`config.mk`:
```
export PLATFORM = asap7
export DESIGN_NAME = step_counter
export DESIGN_NICKNAME = d
export VERILOG_FILES = /design/src/rtl/divider_pkg.sv /design/src/rtl/step_unit.sv /design/src/rtl/step_counter.sv
export SDC_FILE = /design/constraint.sdc
export NUM_CORES = 1
export LEC_CHECK = 0
export BUFFER_PORTS_ARGS = -buffer_cell BUFx4_ASAP7_75t_R
export CORE_AREA = 2 2 6.1 6.3
export CORNER = WC
export CTS_CLUSTER_DIAMETER = 15
export CTS_CLUSTER_SIZE = 28
export DETAILED_ROUTE_END_ITERATION = 7
export DIE_AREA = 0 0 8.1 8.3
export HOLD_SLACK_MARGIN = 6.0
export PLACE_DENSITY = 0.54
export SLEW_MARGIN = 10
export SYNTH_ARGS = -nofsm -noshare
export SYNTH_HDL_FRONTEND = slang
export SYNTH_SLANG_ARGS = --single-unit
```
`constraint.sdc`:
```
# times in ps, capacitances in fF
create_clock -name clk -period 570 [get_ports clk]
set_clock_uncertainty 5 [all_clocks]
set_input_delay 57 -clock clk [delete_from_list [all_inputs] [get_ports clk]]
set_output_delay 57 -clock clk [all_outputs]
set_load 10 [all_outputs]
```
`src/rtl/divider_pkg.sv`:
```
// Shared constants and helpers for the divider datapath.
// Direction/mode encodings and the load clamp used by step_counter.
package divider_pkg;

  localparam logic DIR_UP   = 1'b1;
  localparam logic DIR_DOWN = 1'b0;

  localparam int MODE_WRAP = 0;
  localparam int MODE_SAT  = 1;

  // Out-of-range load values are pinned to the top of the legal range.
  function automatic logic [31:0] clamp_to_max(input logic [31:0] value,
                                               input logic [31:0] max);
    return (value > max) ? max : value;
  endfunction

endpackage

```
`src/rtl/step_unit.sv`:
```
// Combinational single-step unit: next count value and boundary flag.
// Boundary is checked before stepping, so raw carry/borrow never escapes.
module step_unit
  import divider_pkg::*;
#(
  parameter int          WIDTH = 4,
  parameter int unsigned MAX   = 2**WIDTH-1
) (
  input  logic [WIDTH-1:0] cur_i,
  input  logic             up_i,
  output logic [WIDTH-1:0] next_o,
  output logic             boundary_o
);

  localparam logic [WIDTH-1:0] MaxVal = WIDTH'(MAX);

  always_comb begin
    next_o     = cur_i;
    boundary_o = 1'b0;
    if (up_i == DIR_UP) begin
      boundary_o = (cur_i == MaxVal);
      next_o     = boundary_o ? '0 : cur_i + 1'b1;
    end else begin
      boundary_o = (cur_i == '0);
      next_o     = boundary_o ? MaxVal : cur_i - 1'b1;
    end
  end

endmodule

```
`src/rtl/step_counter.sv`:
```
// Bidirectional modulo counter with load, wrap/saturate mode, terminal-count
// flag and a registered wrap pulse; used as the divider iteration counter.
module step_counter
  import divider_pkg::*;
#(
  parameter int          WIDTH    = 4,
  parameter int unsigned MAX      = 2**WIDTH-1,
  parameter int          SATURATE = 0
) (
  input  logic             clk,
  input  logic             rst_b,
  input  logic             enable,
  input  logic             load,
  input  logic [WIDTH-1:0] load_val,
  input  logic             up,
  output logic [WIDTH-1:0] out,
  output logic             tc,
  output logic             wrap
);

  logic [WIDTH-1:0] out_q, out_d;
  logic             wrap_q, wrap_d;
  logic [WIDTH-1:0] step_next;
  logic             at_boundary;

  step_unit #(
    .WIDTH (WIDTH),
    .MAX   (MAX)
  ) u_step (
    .cur_i      (out_q),
    .up_i       (up),
    .next_o     (step_next),
    .boundary_o (at_boundary)
  );

  always_comb begin
    out_d  = out_q;
    wrap_d = 1'b0;
    if (load) begin
      out_d = WIDTH'(clamp_to_max(32'(load_val), 32'(MAX)));
    end else if (enable) begin
      // In saturate mode the boundary still raises wrap to flag the overrun.
      wrap_d = at_boundary;
      out_d  = (at_boundary && SATURATE == MODE_SAT) ? out_q : step_next;
    end
  end

  always_ff @(posedge clk) begin
    if (rst_b) begin
      out_q  <= '0;
      wrap_q <= 1'b0;
    end else begin
      out_q  <= out_d;
      wrap_q <= wrap_d;
    end
  end

  assign out  = out_q;
  assign wrap = wrap_q;
  assign tc   = at_boundary;

endmodule
```
---- After elaboration in Yosys (flattened, before gate mapping) ----
Cells that the tools add are included.
storage, ports and cells
  bits in registers ....................... 5
  logic and storage cells ................. 15
operators by class
  reduce and logical (&&, ||, !) cells .... 3
  add/sub/neg operators ................... 2
  equality and inequality tests ........... 1
  multiplexer cells ....................... 6
  bitwise logic cells ..................... 1
operator list
  operator             number
  $mux 4               5
  $add 4x1->4 const B  1
  $eq 4x4->1 const B   1
  $logic_not 4->1      1
  $sub 4x1->4 const B  1
  $reduce_or 3->1      1
  $reduce_bool 2->1    1
  $mux 1               1
  $not 1->1            1

---- Depth between registers and ports, before layout ----
Gate-level depths: netlist of the first run.
  word-level depth ........................ 5
  mapped depth ............................ 5
  gate-level depth less buffers ........... 4

---- Hierarchy ----
Synthesis of the first run repeated with hierarchy kept, for this count alone.
second synthesis, totals
  cell total of the unflattened synthesis .. 48
  area total of the unflattened synthesis .. 5.992 um2
by module, submodules not included
  module        seq. area each (um2)  area each (um2)  cells each  times used
  step_counter  1.458                 4.476            34          1
  step_unit     0.000                 1.516            14          1

---- Worst setup path after synthesis of the first run ----
No wires, ideal clock.
  path type ............................... register -> register
  from .................................... reg out_q[0], in the netlist out[0]
  to ...................................... reg wrap_q, in the netlist wrap
  data arrival time ....................... 346.3 ps
  slack ................................... 189.2 ps
  cell stages (with the launch flop) ...... 5
  clock period less this slack ............ 380.8 ps
  library setup time ...................... 29.5 ps
  path buffers ............................ 0
  required time ........................... 535.5 ps
  cell sequence ........................... DFFHQNx1 > INVx5 > AND4x2 > AO21x2 > AND3x2
on the way
  word-level cells in the longest chain between the ends .. 2
ends and longest elaborated chain
  what                                                  RTL line                          RTL
  from (decl)                                           step_counter.sv:21                logic [WIDTH-1:0] out_q, out_d;
  from (signal assigned)                                step_counter.sv:53                out_q <= out_d;
  $eq 4x4->1 / $logic_not 4->1 (equally long branches)  step_unit.sv:21, step_unit.sv:24
  $mux 1 (*)                                            step_unit.sv:20                   if (up_i == DIR_UP) begin
  net tc                                                step_counter.sv:17                output logic tc,
  to (signal assigned)                                  step_counter.sv:54                wrap_q <= wrap_d;
  to (decl)                                             step_counter.sv:22                logic wrap_q, wrap_d;
The timed path passes the listed nets; every way through them passes the cells marked *.
A chain may end at the register's enable or synchronous reset.

---- Final worst setup path of the first run ----
  from .................................... reg out_q[0], in the netlist out[0]
  to ...................................... out tc
on the way
  word-level cells in the longest chain between the ends .. 2
ends and longest elaborated chain
  what                                                  RTL line
  $eq 4x4->1 / $logic_not 4->1 (equally long branches)  step_unit.sv:21, step_unit.sv:24
  $mux 1 (*)                                            step_unit.sv:20
  to (decl)                                             step_counter.sv:17
Every way passes the cells marked *; elsewhere a longest branch is shown, timed or not.

==> run_results.csv, run 1 <==
group,metric,value,unit
run_status,status,"finished, final reports clean",
die,core-area,16.2,sq um
sta,slew_headroom,63.3,%
synth,syn_nets,54,
finish,fin_nets,71,
clock_tree,cts_buffer_depth,2,
sta,finalSetupViolCount,0,
place,place_congestion,0.509,
sta,rsz0062_at_grt,"false",
worst_setup_path,crit_required,508,ps
sta,clock.fmax,2.46,GHz
drt,via_per_inst,4.81,
sta,fin_crit,407,ps
sta,worstMarginPinSlew,117,ps
sta,fin_crit_sh,71.4,%
clock_tree,post-cts-setup-buffers,0,
die,ios,15,
worst_setup_path,cpPeakStageDelay,120,ps
synth,synth_largest_area_cell,"DFFHQNx1",
clock_tree,cts_buffers,3,
power_and_ir_drop,p_per_area,3780,mW/mm^2
finish,drive_above_1_share,57.4,%
sta,hold_viol_final,0,
worst_setup_path,crit_type,"reg2out",
place,dp_hpwl,97.9,microns
run,drv_cap,0,
synth,synth_common_cells,"DFFHQNx1, INVx1, AND4x2, OR3x1",
global_route,grtUsageTotal,2.40,%
global_route,overflow,0,
die,die_area,67.2,sq um
drt,initialDrtViolationCount,4,
worst_setup_path,endpoint_kind,"output pin",
worst_setup_path,path_max_fanout,6,
power_and_ir_drop,p_leak,102,nW
drt,post_drt_wl_per_cell,1.27,microns
worst_setup_path,cp-start-kind,"flop",
die,die_h,8.30,microns
drt,antenna_left,0,
worst_setup_path,path_buf_inv,2,
power_and_ir_drop,ir_drop,0.00111,V
worst_setup_path,cp_slowest_cell,"DFFHQNx1",
synth,ys_ff_latch,5,
synth,syn_inst,45,
drt,vias,438,
global_route,grt_first_pass_wirelength,196,microns
clock_tree,post_cts_resized,0,
min_path,hp-class,"in2reg",
clock_tree,ctsHoldBuffers,0,
synth,synth_top_cell_area_share,26.8,%
synth,synthFlopType,"DFFHQNx1",
synth,ys_warn_count,1,
die,initial_core_util,33.6,%
place,io_buffers,14,
global_route,grt_max_degree,10,
worst_setup_path,cp_top_family,"flip-flops",
drt,routed_wl,116,microns
synth,synth_async_sr_flop_share,0,%
clock_tree,h-tree-depth,1,
clock_tree,clk_pin_slew_worst_paths,20,ps
finish,post-route-util,48.3,%
die,std_cell_rows,15,
synth,ys_seq_area_share,26.8,%
worst_setup_path,critPathArrivalTime,345,ps
clock_tree,cts_tree,"built",
synth,ys_top_cells_by_area,"DFFHQNx1, AND4x2, OR3x1, NOR3x1, AND2x2",
synth,syn-cell-area,5.44,sq um
drt,first_pass_iters,2,
clock_tree,cts.sinks,5,
synth,synth.avg_cell_area,0.121,sq um
sta,setup_tns,0,ps
drt,route.detailed.drc,0,
clock_tree,clk_latency,52,ps
die,fp.dieW,8.10,microns
sta,drv_slew,0,
worst_setup_path,path_cells,"INVx5, AND4x2, AO21x2, BUFx4",
clock_tree,clockRootBuffer,"BUFx2",
finish,antenna_cells,0,
finish,syn2layout_area_growth,43.7,%
power_and_ir_drop,p_total,29.5,uW
synth,ys_types,25,
global_route,grt_pass1_vias,431,
## power by group
part	internal, mW	switching (mW)
combinational	0.00494	0.00561
clock	0.00546	0.00333
sequential	0.00901	0.00108
total	0.0194	0.0100
## per-stage QoR
stage / hold slack, ps / std cells / worst slack (ps) / area, sq um
2_1_floorplan: 57.1 / 45 / 189 / 5.44
3_3_place_gp: 108 / 87 / 224 / 7.52
3_5_place_dp: 107 / 87 / 223 / 7.52
4_1_cts: 47.8 / 91 / 163 / 7.81
5_1_grt: 45.4 / 91 / 153 / 7.81
6_report: 48.1 / 91 / 163 / 7.81
## registers in the layout, summed over array words and instances (netlist names)
register	count
wrap	1
out	4
## worst paths after layout
kind,start,end,slack [ps],depth (start not counted)
setup reg to reg,out[0]$_SDFFE_PP0P_,out[1]$_SDFFE_PP0P_,262,4
hold / removal,enable,wrap$_SDFF_PP0_,48,2
setup / recovery,out[0]$_SDFFE_PP0P_,tc,163,4
hold reg to reg,out[1]$_SDFFE_PP0P_,out[1]$_SDFFE_PP0P_,144,2
## cells by family (layout without fill, tap and decap cells)
group	after synthesis	in the layout	synth area share, %
and+or+nand+nor	21	21	39.7
AOI/OAI and AO/OA	6	6	11.8
xor gates and xnor gates	3	3	9.38
DFF	5	5	26.8
buffers and inverters	10	26	12.3
## per-layer routing
metal	vias up	global-route usage, %	routed length (microns)
M1	184	-	-
M2	222	4.61	45
M3	24	3.71	46
M4	8	1.56	14
M7	-	0	0
M6	0	0	0
M5	0	2.18	9
## cell type report
| class | instances | area, sq um |
|---|---|---|
| fill | 94 | 8.37 |
| multi-input combinational | 30 | 3.31 |
| inverter | 8 | 0.452 |
| timing repair buffer | 14 | 1.43 |
| clock buffer | 4 | 0.292 |
| tap | 30 | 0.875 |
| sequential | 5 | 1.46 |
## cells in the final DEF (no fill, tap or decap)
master	synthesis	layout
AO32x1	1	1
BUFx2	1	4
AND3x1	1	1
AND5x1	1	1
DFFHQNx1	5	5
AND4x2	4	4
AND2x2	3	3
XOR2x1	1	1
OR2x2	1	1
OR3x1	4	4
INVx5	1	1
AO21x1	1	1
NOR2x1	3	3
AO21x2	1	1
INVx1	5	5
OA211x2	2	2
XNOR2x1	1	1
OA21x2	1	1
AND3x2	1	1
NOR3x1	2	2
BUFx4	0	14
INVx3	1	1
AND4x1	1	1
INVx2	1	1
XNOR2x2	1	1
Note: power is estimated with default switching activity, not from simulation.
==> run 2: changes to the inputs <==
==> constraint.sdc (replaced) <==
# times in ps, capacitances in fF
create_clock -name clk -period 390 [get_ports clk]
set_clock_uncertainty 5 [all_clocks]
set_input_delay 39 -clock clk [delete_from_list [all_inputs] [get_ports clk]]
set_output_delay 39 -clock clk [all_outputs]
set_load 10 [all_outputs]
==> run_results.csv, run 2 (synthesized netlist as in run 1, its figures left out) <==
group,metric,value,unit
power_and_ir_drop,p_leak,104,nW
sta,fin_crit,381,ps
drt,vias,448,
sta,fin_crit_sh,97.7,%
sta,worst_slack,8.97,ps
clock_tree,cts.sinks,5,
die,ios,15,
worst_setup_path,path_max_fanout,5,
global_route,grt_max_degree,10,
sta,setup_tns,0,ps
power_and_ir_drop,pwr-share-clk,29.4,%
finish,post-route-util,49.3,%
sta,clock.fmax,2.62,GHz
place,io_buffers,14,
drt,antenna_left,0,
sta,drv_slew,0,
finish,largest_reg_flops,4,
worst_setup_path,cp-start-kind,"flop",
finish,syn2layout_area_growth,46.7,%
power_and_ir_drop,switchingPower,14.8,uW
drt,initialDrtViolationCount,1,
worst_setup_path,endpoint_kind,"output pin",
place,dp_hpwl,97.9,microns
power_and_ir_drop,power_frac_comb,36.8,%
global_route,grt_pass1_vias,431,
die,die_h,8.30,microns
worst_setup_path,rrSetupSlack,37,ps
worst_setup_path,crit_end,"tc",
global_route,overflow,0,
clock_tree,cts_tree,"built",
finish,final_common_cell,"BUFx4",
run_status,status,"finished, final reports clean",
finish,drive_above_1_share,60.3,%
sta,hold_viol_final,0,
worst_setup_path,critPathLaunch,"out[1]$_SDFFE_PP0P_",
finish,final_cell_mix,"BUFx4, BUFx2, INVx1",
finish,fillCellCount,96,
clock_tree,ctsHoldBuffers,0,
power_and_ir_drop,pwr-share-seq,33.8,%
power_and_ir_drop,ir_drop,0.00162,V
die,fp.dieW,8.10,microns
place,dp_slack,60.6,ps
worst_setup_path,timing.rr.start,"out[0]$_SDFFE_PP0P_",
die,core-area,16.2,sq um
worst_setup_path,crit_type,"reg2out",
drt,first_pass_iters,2,
clock_tree,cts_buffers,3,
clock_tree,h-tree-depth,1,
worst_setup_path,critPathArrivalTime,337,ps
global_route,grt_first_pass_wirelength,196,microns
power_and_ir_drop,p_per_area,5460,mW/mm^2
clock_tree,clk_pin_slew_worst_paths,20,ps
finish,antenna_cells,0,
sta,slew_headroom,71.7,%
finish,fin_nets,73,
clock_tree,cts_buffer_depth,2,
worst_setup_path,crit_required,346,ps
power_and_ir_drop,p_int,28.7,uW
drt,route.detailed.drc,0,
worst_setup_path,worstRegToRegCells,6,
min_path,hp-class,"in2reg",
worst_setup_path,timing.rr.end,"out[1]$_SDFFE_PP0P_",
clock_tree,clockRootBuffer,"BUFx2",
power_and_ir_drop,p_sw_share,33.9,%
die,die_area,67.2,sq um
drt,wl_m4,14,microns
sta,worstMarginPinSlew,90.5,ps
drt,wl_m3,50,microns
place,place_congestion,0.509,
global_route,grtUsageTotal,2.40,%
drt,m2_length,47,microns
drt,via_per_inst,4.82,
drt,routed_wl,123,microns
die,std_cell_rows,15,
run,drv_cap,0,
clock_tree,clk_latency,51,ps
die,initial_core_util,33.6,%
sta,finalSetupViolCount,0,
drt,post_drt_wl_per_cell,1.32,microns
## run 2: through the flow
stage / hold WS, ps / instances / power, mW / cell area, sq um
3_3_place_gp: 89.7 / 87 / 0.0307 / 7.52
2_1_floorplan: 39.1 / 45 / 0.0264 / 5.44
3_5_place_dp: 89.1 / 87 / 0.0307 / 7.52
6_report: 30.4 / 93 / 0.0436 / 7.98
4_1_cts: 29.8 / 91 / 0.0434 / 7.81
5_1_grt: 27.4 / 93 / 0.0453 / 7.98
## run 2: metal layers
metal | track usage, % | share of wire, % | vias to the layer above
M7 | 0 | 0 | -
M4 | 1.56 | 11 | 8
M6 | 0 | 0 | 0
M3 | 3.71 | 41 | 24
M1 | - | - | 188
M2 | 4.61 | 38 | 228
M5 | 2.18 | 8.1 | 0
## run 2: power by group through the flow
stage | registers [mW] | logic (mW) | clock network (mW)
global placement | 0.0151 | 0.0156 | 0
global route | 0.0147 | 0.0166 | 0.0139
finish | 0.0147 | 0.0160 | 0.0128
detailed placement | 0.0151 | 0.0156 | 0
floorplan | 0.0149 | 0.0115 | 0
CTS | 0.0148 | 0.0157 | 0.0130
## run 2: critical path, cell delays in order (launching register included)
cell	delay [ps]
DFFHQNx1	109
INVx3	24
AND4x2	62
AO21x2	38
BUFx4	51
## run 2: how the worst min path moves through the flow
stage	from	endpoint	slack [ps]	cells past startpoint
floorplan	enable	wrap$_SDFF_PP0_	39	1
global placement	enable	wrap$_SDFF_PP0_	90	2
detailed placement	enable	wrap$_SDFF_PP0_	89	2
CTS	enable	wrap$_SDFF_PP0_	30	2
global route	enable	wrap$_SDFF_PP0_	27	2
finish	enable	wrap$_SDFF_PP0_	30	2
## run 2: repair_timing
action | in CTS | in global routing
setup endpoints to repair | 0 | 1
resized for setup | 0 | 1
setup buffers | 0 | 2
## run 2: final cells by class
cell class	count	area [sq um]	area share, %
Clock buffer	4	0.292	3.66
Inverter	8	0.452	5.67
Multi-Input combinational cell	30	3.31	41.5
Sequential cell	5	1.47	18.5
Tap cell	30	0.875	11.0
Timing Repair Buffer	16	1.57	19.7
==> run 3: changes to the inputs <==
--- a/config.mk
+++ b/config.mk
@@ -6,15 +6,17 @@
 export NUM_CORES = 1
 export LEC_CHECK = 0
 export BUFFER_PORTS_ARGS = -buffer_cell BUFx4_ASAP7_75t_R
-export CORE_AREA = 2 2 6.1 6.3
+export CORE_MARGIN = 2
+export CORE_UTILIZATION = 35
 export CORNER = WC
 export CTS_CLUSTER_DIAMETER = 15
 export CTS_CLUSTER_SIZE = 28
 export DETAILED_ROUTE_END_ITERATION = 7
-export DIE_AREA = 0 0 8.1 8.3
 export HOLD_SLACK_MARGIN = 6.0
-export PLACE_DENSITY = 0.54
+export PLACE_DENSITY = 0.55
 export SLEW_MARGIN = 10
 export SYNTH_ARGS = -nofsm -noshare
 export SYNTH_HDL_FRONTEND = slang
+export SYNTH_HIERARCHICAL = 1
+export SYNTH_MINIMUM_KEEP_SIZE = 0
 export SYNTH_SLANG_ARGS = --single-unit
==> run_results.csv, run 3 <==
group,metric,value,unit
run_status,status,"finished, final reports clean",
clock_tree,cts_tree,"built",
sta,finalSetupViolCount,0,
global_route,grt_first_pass_wirelength,183,microns
synth,synth_comb_area_leader,"simple AND/OR/NAND/NOR gates",
synth,ys_warn_count,33,
global_route,grt_pass1_vias,420,
clock_tree,clk_pin_slew_worst_paths,19,ps
clock_tree,cts_buffers,3,
sta,slew_headroom,81.8,%
die,core-area,15.3,sq um
synth,synth_fa_ha_area_share,0,%
drt,vias,427,
synth,ys_ff_latch,5,
global_route,grtUsageTotal,2.30,%
power_and_ir_drop,pwr-share-seq,30.4,%
finish,multi_input_area,3.28,sq um
drt,first_pass_iters,2,
finish,final_common_cell,"BUFx4",
sta,worst_slack,13.3,ps
place,dp_slack,23.1,ps
finish,largest_reg_flops,4,
worst_setup_path,path_max_fanout,5,
place,dp_hpwl,93.5,microns
worst_setup_path,endpoint_kind,"output pin",
die,fp.dieW,8.14,microns
sta,setup_tns,0,ps
synth,synthFlopType,"DFFHQNx1",
synth,synth_top_cell_area_share,24.3,%
power_and_ir_drop,ir_drop,0.00125,V
synth,ys_types,18,
clock_tree,cts.sinks,5,
die,initial_core_util,39.1,%
synth,syn_nets,57,
power_and_ir_drop,power_frac_comb,41.1,%
synth,synth.avg_cell_area,0.125,sq um
die,std_cell_rows,14,
finish,drive_above_1_share,59.0,%
finish,antenna_cells,0,
synth,syn-cell-area,5.99,sq um
sta,clock.fmax,2.65,GHz
synth,ys_seq_area_share,24.3,%
sta,rsz0062_at_grt,"false",
drt,via_per_inst,4.80,
clock_tree,post-cts-setup-buffers,0,
sta,hold_viol_final,0,
worst_setup_path,crit_required,346,ps
power_and_ir_drop,p_sw_share,33.1,%
die,die_h,8.14,microns
worst_setup_path,cp-start-kind,"flop",
power_and_ir_drop,p_int,30.4,uW
worst_setup_path,crit_type,"reg2out",
power_and_ir_drop,p_leak,101,nW
sta,worstMarginPinSlew,58.2,ps
drt,initialDrtViolationCount,1,
drt,route.detailed.drc,0,
die,die_area,66.2,sq um
clock_tree,clk_latency,53,ps
synth,ys_top_cells_by_area,"DFFHQNx1, AND2x4, BUFx6f, NOR2x1, OA211x2",
sta,drv_slew,0,
place,place_congestion,0.492,
synth,synth_common_cells,"INVx1, NOR2x1, DFFHQNx1",
finish,fillCellCount,95,
drt,post_drt_wl_per_cell,1.25,microns
synth,synth_compound_area_share,12.4,%
drt,routed_wl,111,microns
finish,final-seq-area,1.46,sq um
run,drv_cap,0,
clock_tree,cts_buffer_depth,2,
finish,fin_nets,71,
synth,yosys.area_share.simple,31.4,%
drt,antenna_left,0,
power_and_ir_drop,p_per_area,5820,mW/mm^2
finish,syn2layout_area_growth,30.7,%
place,io_buffers,14,
synth,synth_async_sr_flop_share,0,%
synth,synth_xor_area_share,10.9,%
synth,syn_inst,48,
die,ios,15,
sta,fin_crit_sh,96.6,%
finish,final_cell_mix,"BUFx4, NOR2x1, DFFHQNx1",
worst_setup_path,critPathArrivalTime,333,ps
sta,fin_crit,377,ps
place,place_area,7.49,sq um
min_path,hp-class,"in2reg",
global_route,grt_max_degree,10,
finish,postLayoutCellArea,7.83,sq um
power_and_ir_drop,pwr-share-clk,28.5,%
power_and_ir_drop,switchingPower,15.1,uW
clock_tree,h-tree-depth,1,
synth,synth_largest_area_cell,"DFFHQNx1",
global_route,overflow,0,
synth,post-synth-top-count-cell,"INVx1",
clock_tree,clockRootBuffer,"BUFx2",
run 3: final timing paths:
kind              slack [ps]                   to  cells after the start                start
hold reg to reg          150      wrap$_SDFF_PP0_                      3  out[3]$_SDFFE_PP0P_
hold / removal            38      wrap$_SDFF_PP0_                      2               enable
setup reg to reg          22  out[3]$_SDFFE_PP0P_                      7  out[1]$_SDFFE_PP0P_
setup / recovery          13                   tc                      5  out[2]$_SDFFE_PP0P_
run 3: power groups by stage:
stage               sequential, mW  combinational [mW]  clock, mW
floorplan                   0.0141              0.0167          0
global placement            0.0142              0.0187          0
detailed placement          0.0142              0.0186          0
CTS                         0.0139              0.0187     0.0130
global route                0.0139              0.0194     0.0136
finish                      0.0138              0.0187     0.0130
run 3: final cells by class:
class                   count  area share [%]
clock buffers               4            3.72
inverters                   9            6.52
multi-input cells          29            41.9
flip-flops and latches      5            18.6
well taps                  28            10.4
repair buffers             14            18.8
run 3: routing by layer:
metal | routed length (microns) | vias up | track usage [%]
M7 | 0 | - | 0
M3 | 55 | 18 | 4.56
M5 | 10 | 0 | 1.91
M6 | 0 | 0 | 0
M2 | 36 | 221 | 3.22
M4 | 9 | 12 | 1.71
M1 | - | 176 | -
run 3: worst max-delay path: stages, from the launching register on:
cell,delay (ps)
DFFHQNx1,92
INVx3,25
OR5x1,73
INVx1,16
AO21x1,33
BUFx6f,40
run 3: cell families (layout without fill, tap and decap cells):
logic type                count (synthesis)  count (layout)
buffers and inverters                    14              27
and+or+nand+nor                          18              18
xor gates and xnor gates                  4               4
DFF                                       5               5
AOI/OAI and AO/OA                         7               7
run 3: stage by stage:
stage	hold slack (ps)	std cells	power (mW)	utilization, %
2_1_floorplan	57.1	48	0.0308	-
3_3_place_gp	96.4	85	0.0329	49.0
3_5_place_dp	95.6	85	0.0328	49.0
4_1_cts	37.0	89	0.0455	50.9
5_1_grt	36.8	89	0.0468	51.1
6_report	37.7	89	0.0456	51.1
run 3: what timing repair did:
action / 4_1_cts / 5_1_grt
hold endpoints to repair: 0 / 0
hold buffers: 0 / 0
setup endpoints to repair: 0 / 1
resized for setup: 0 / 2
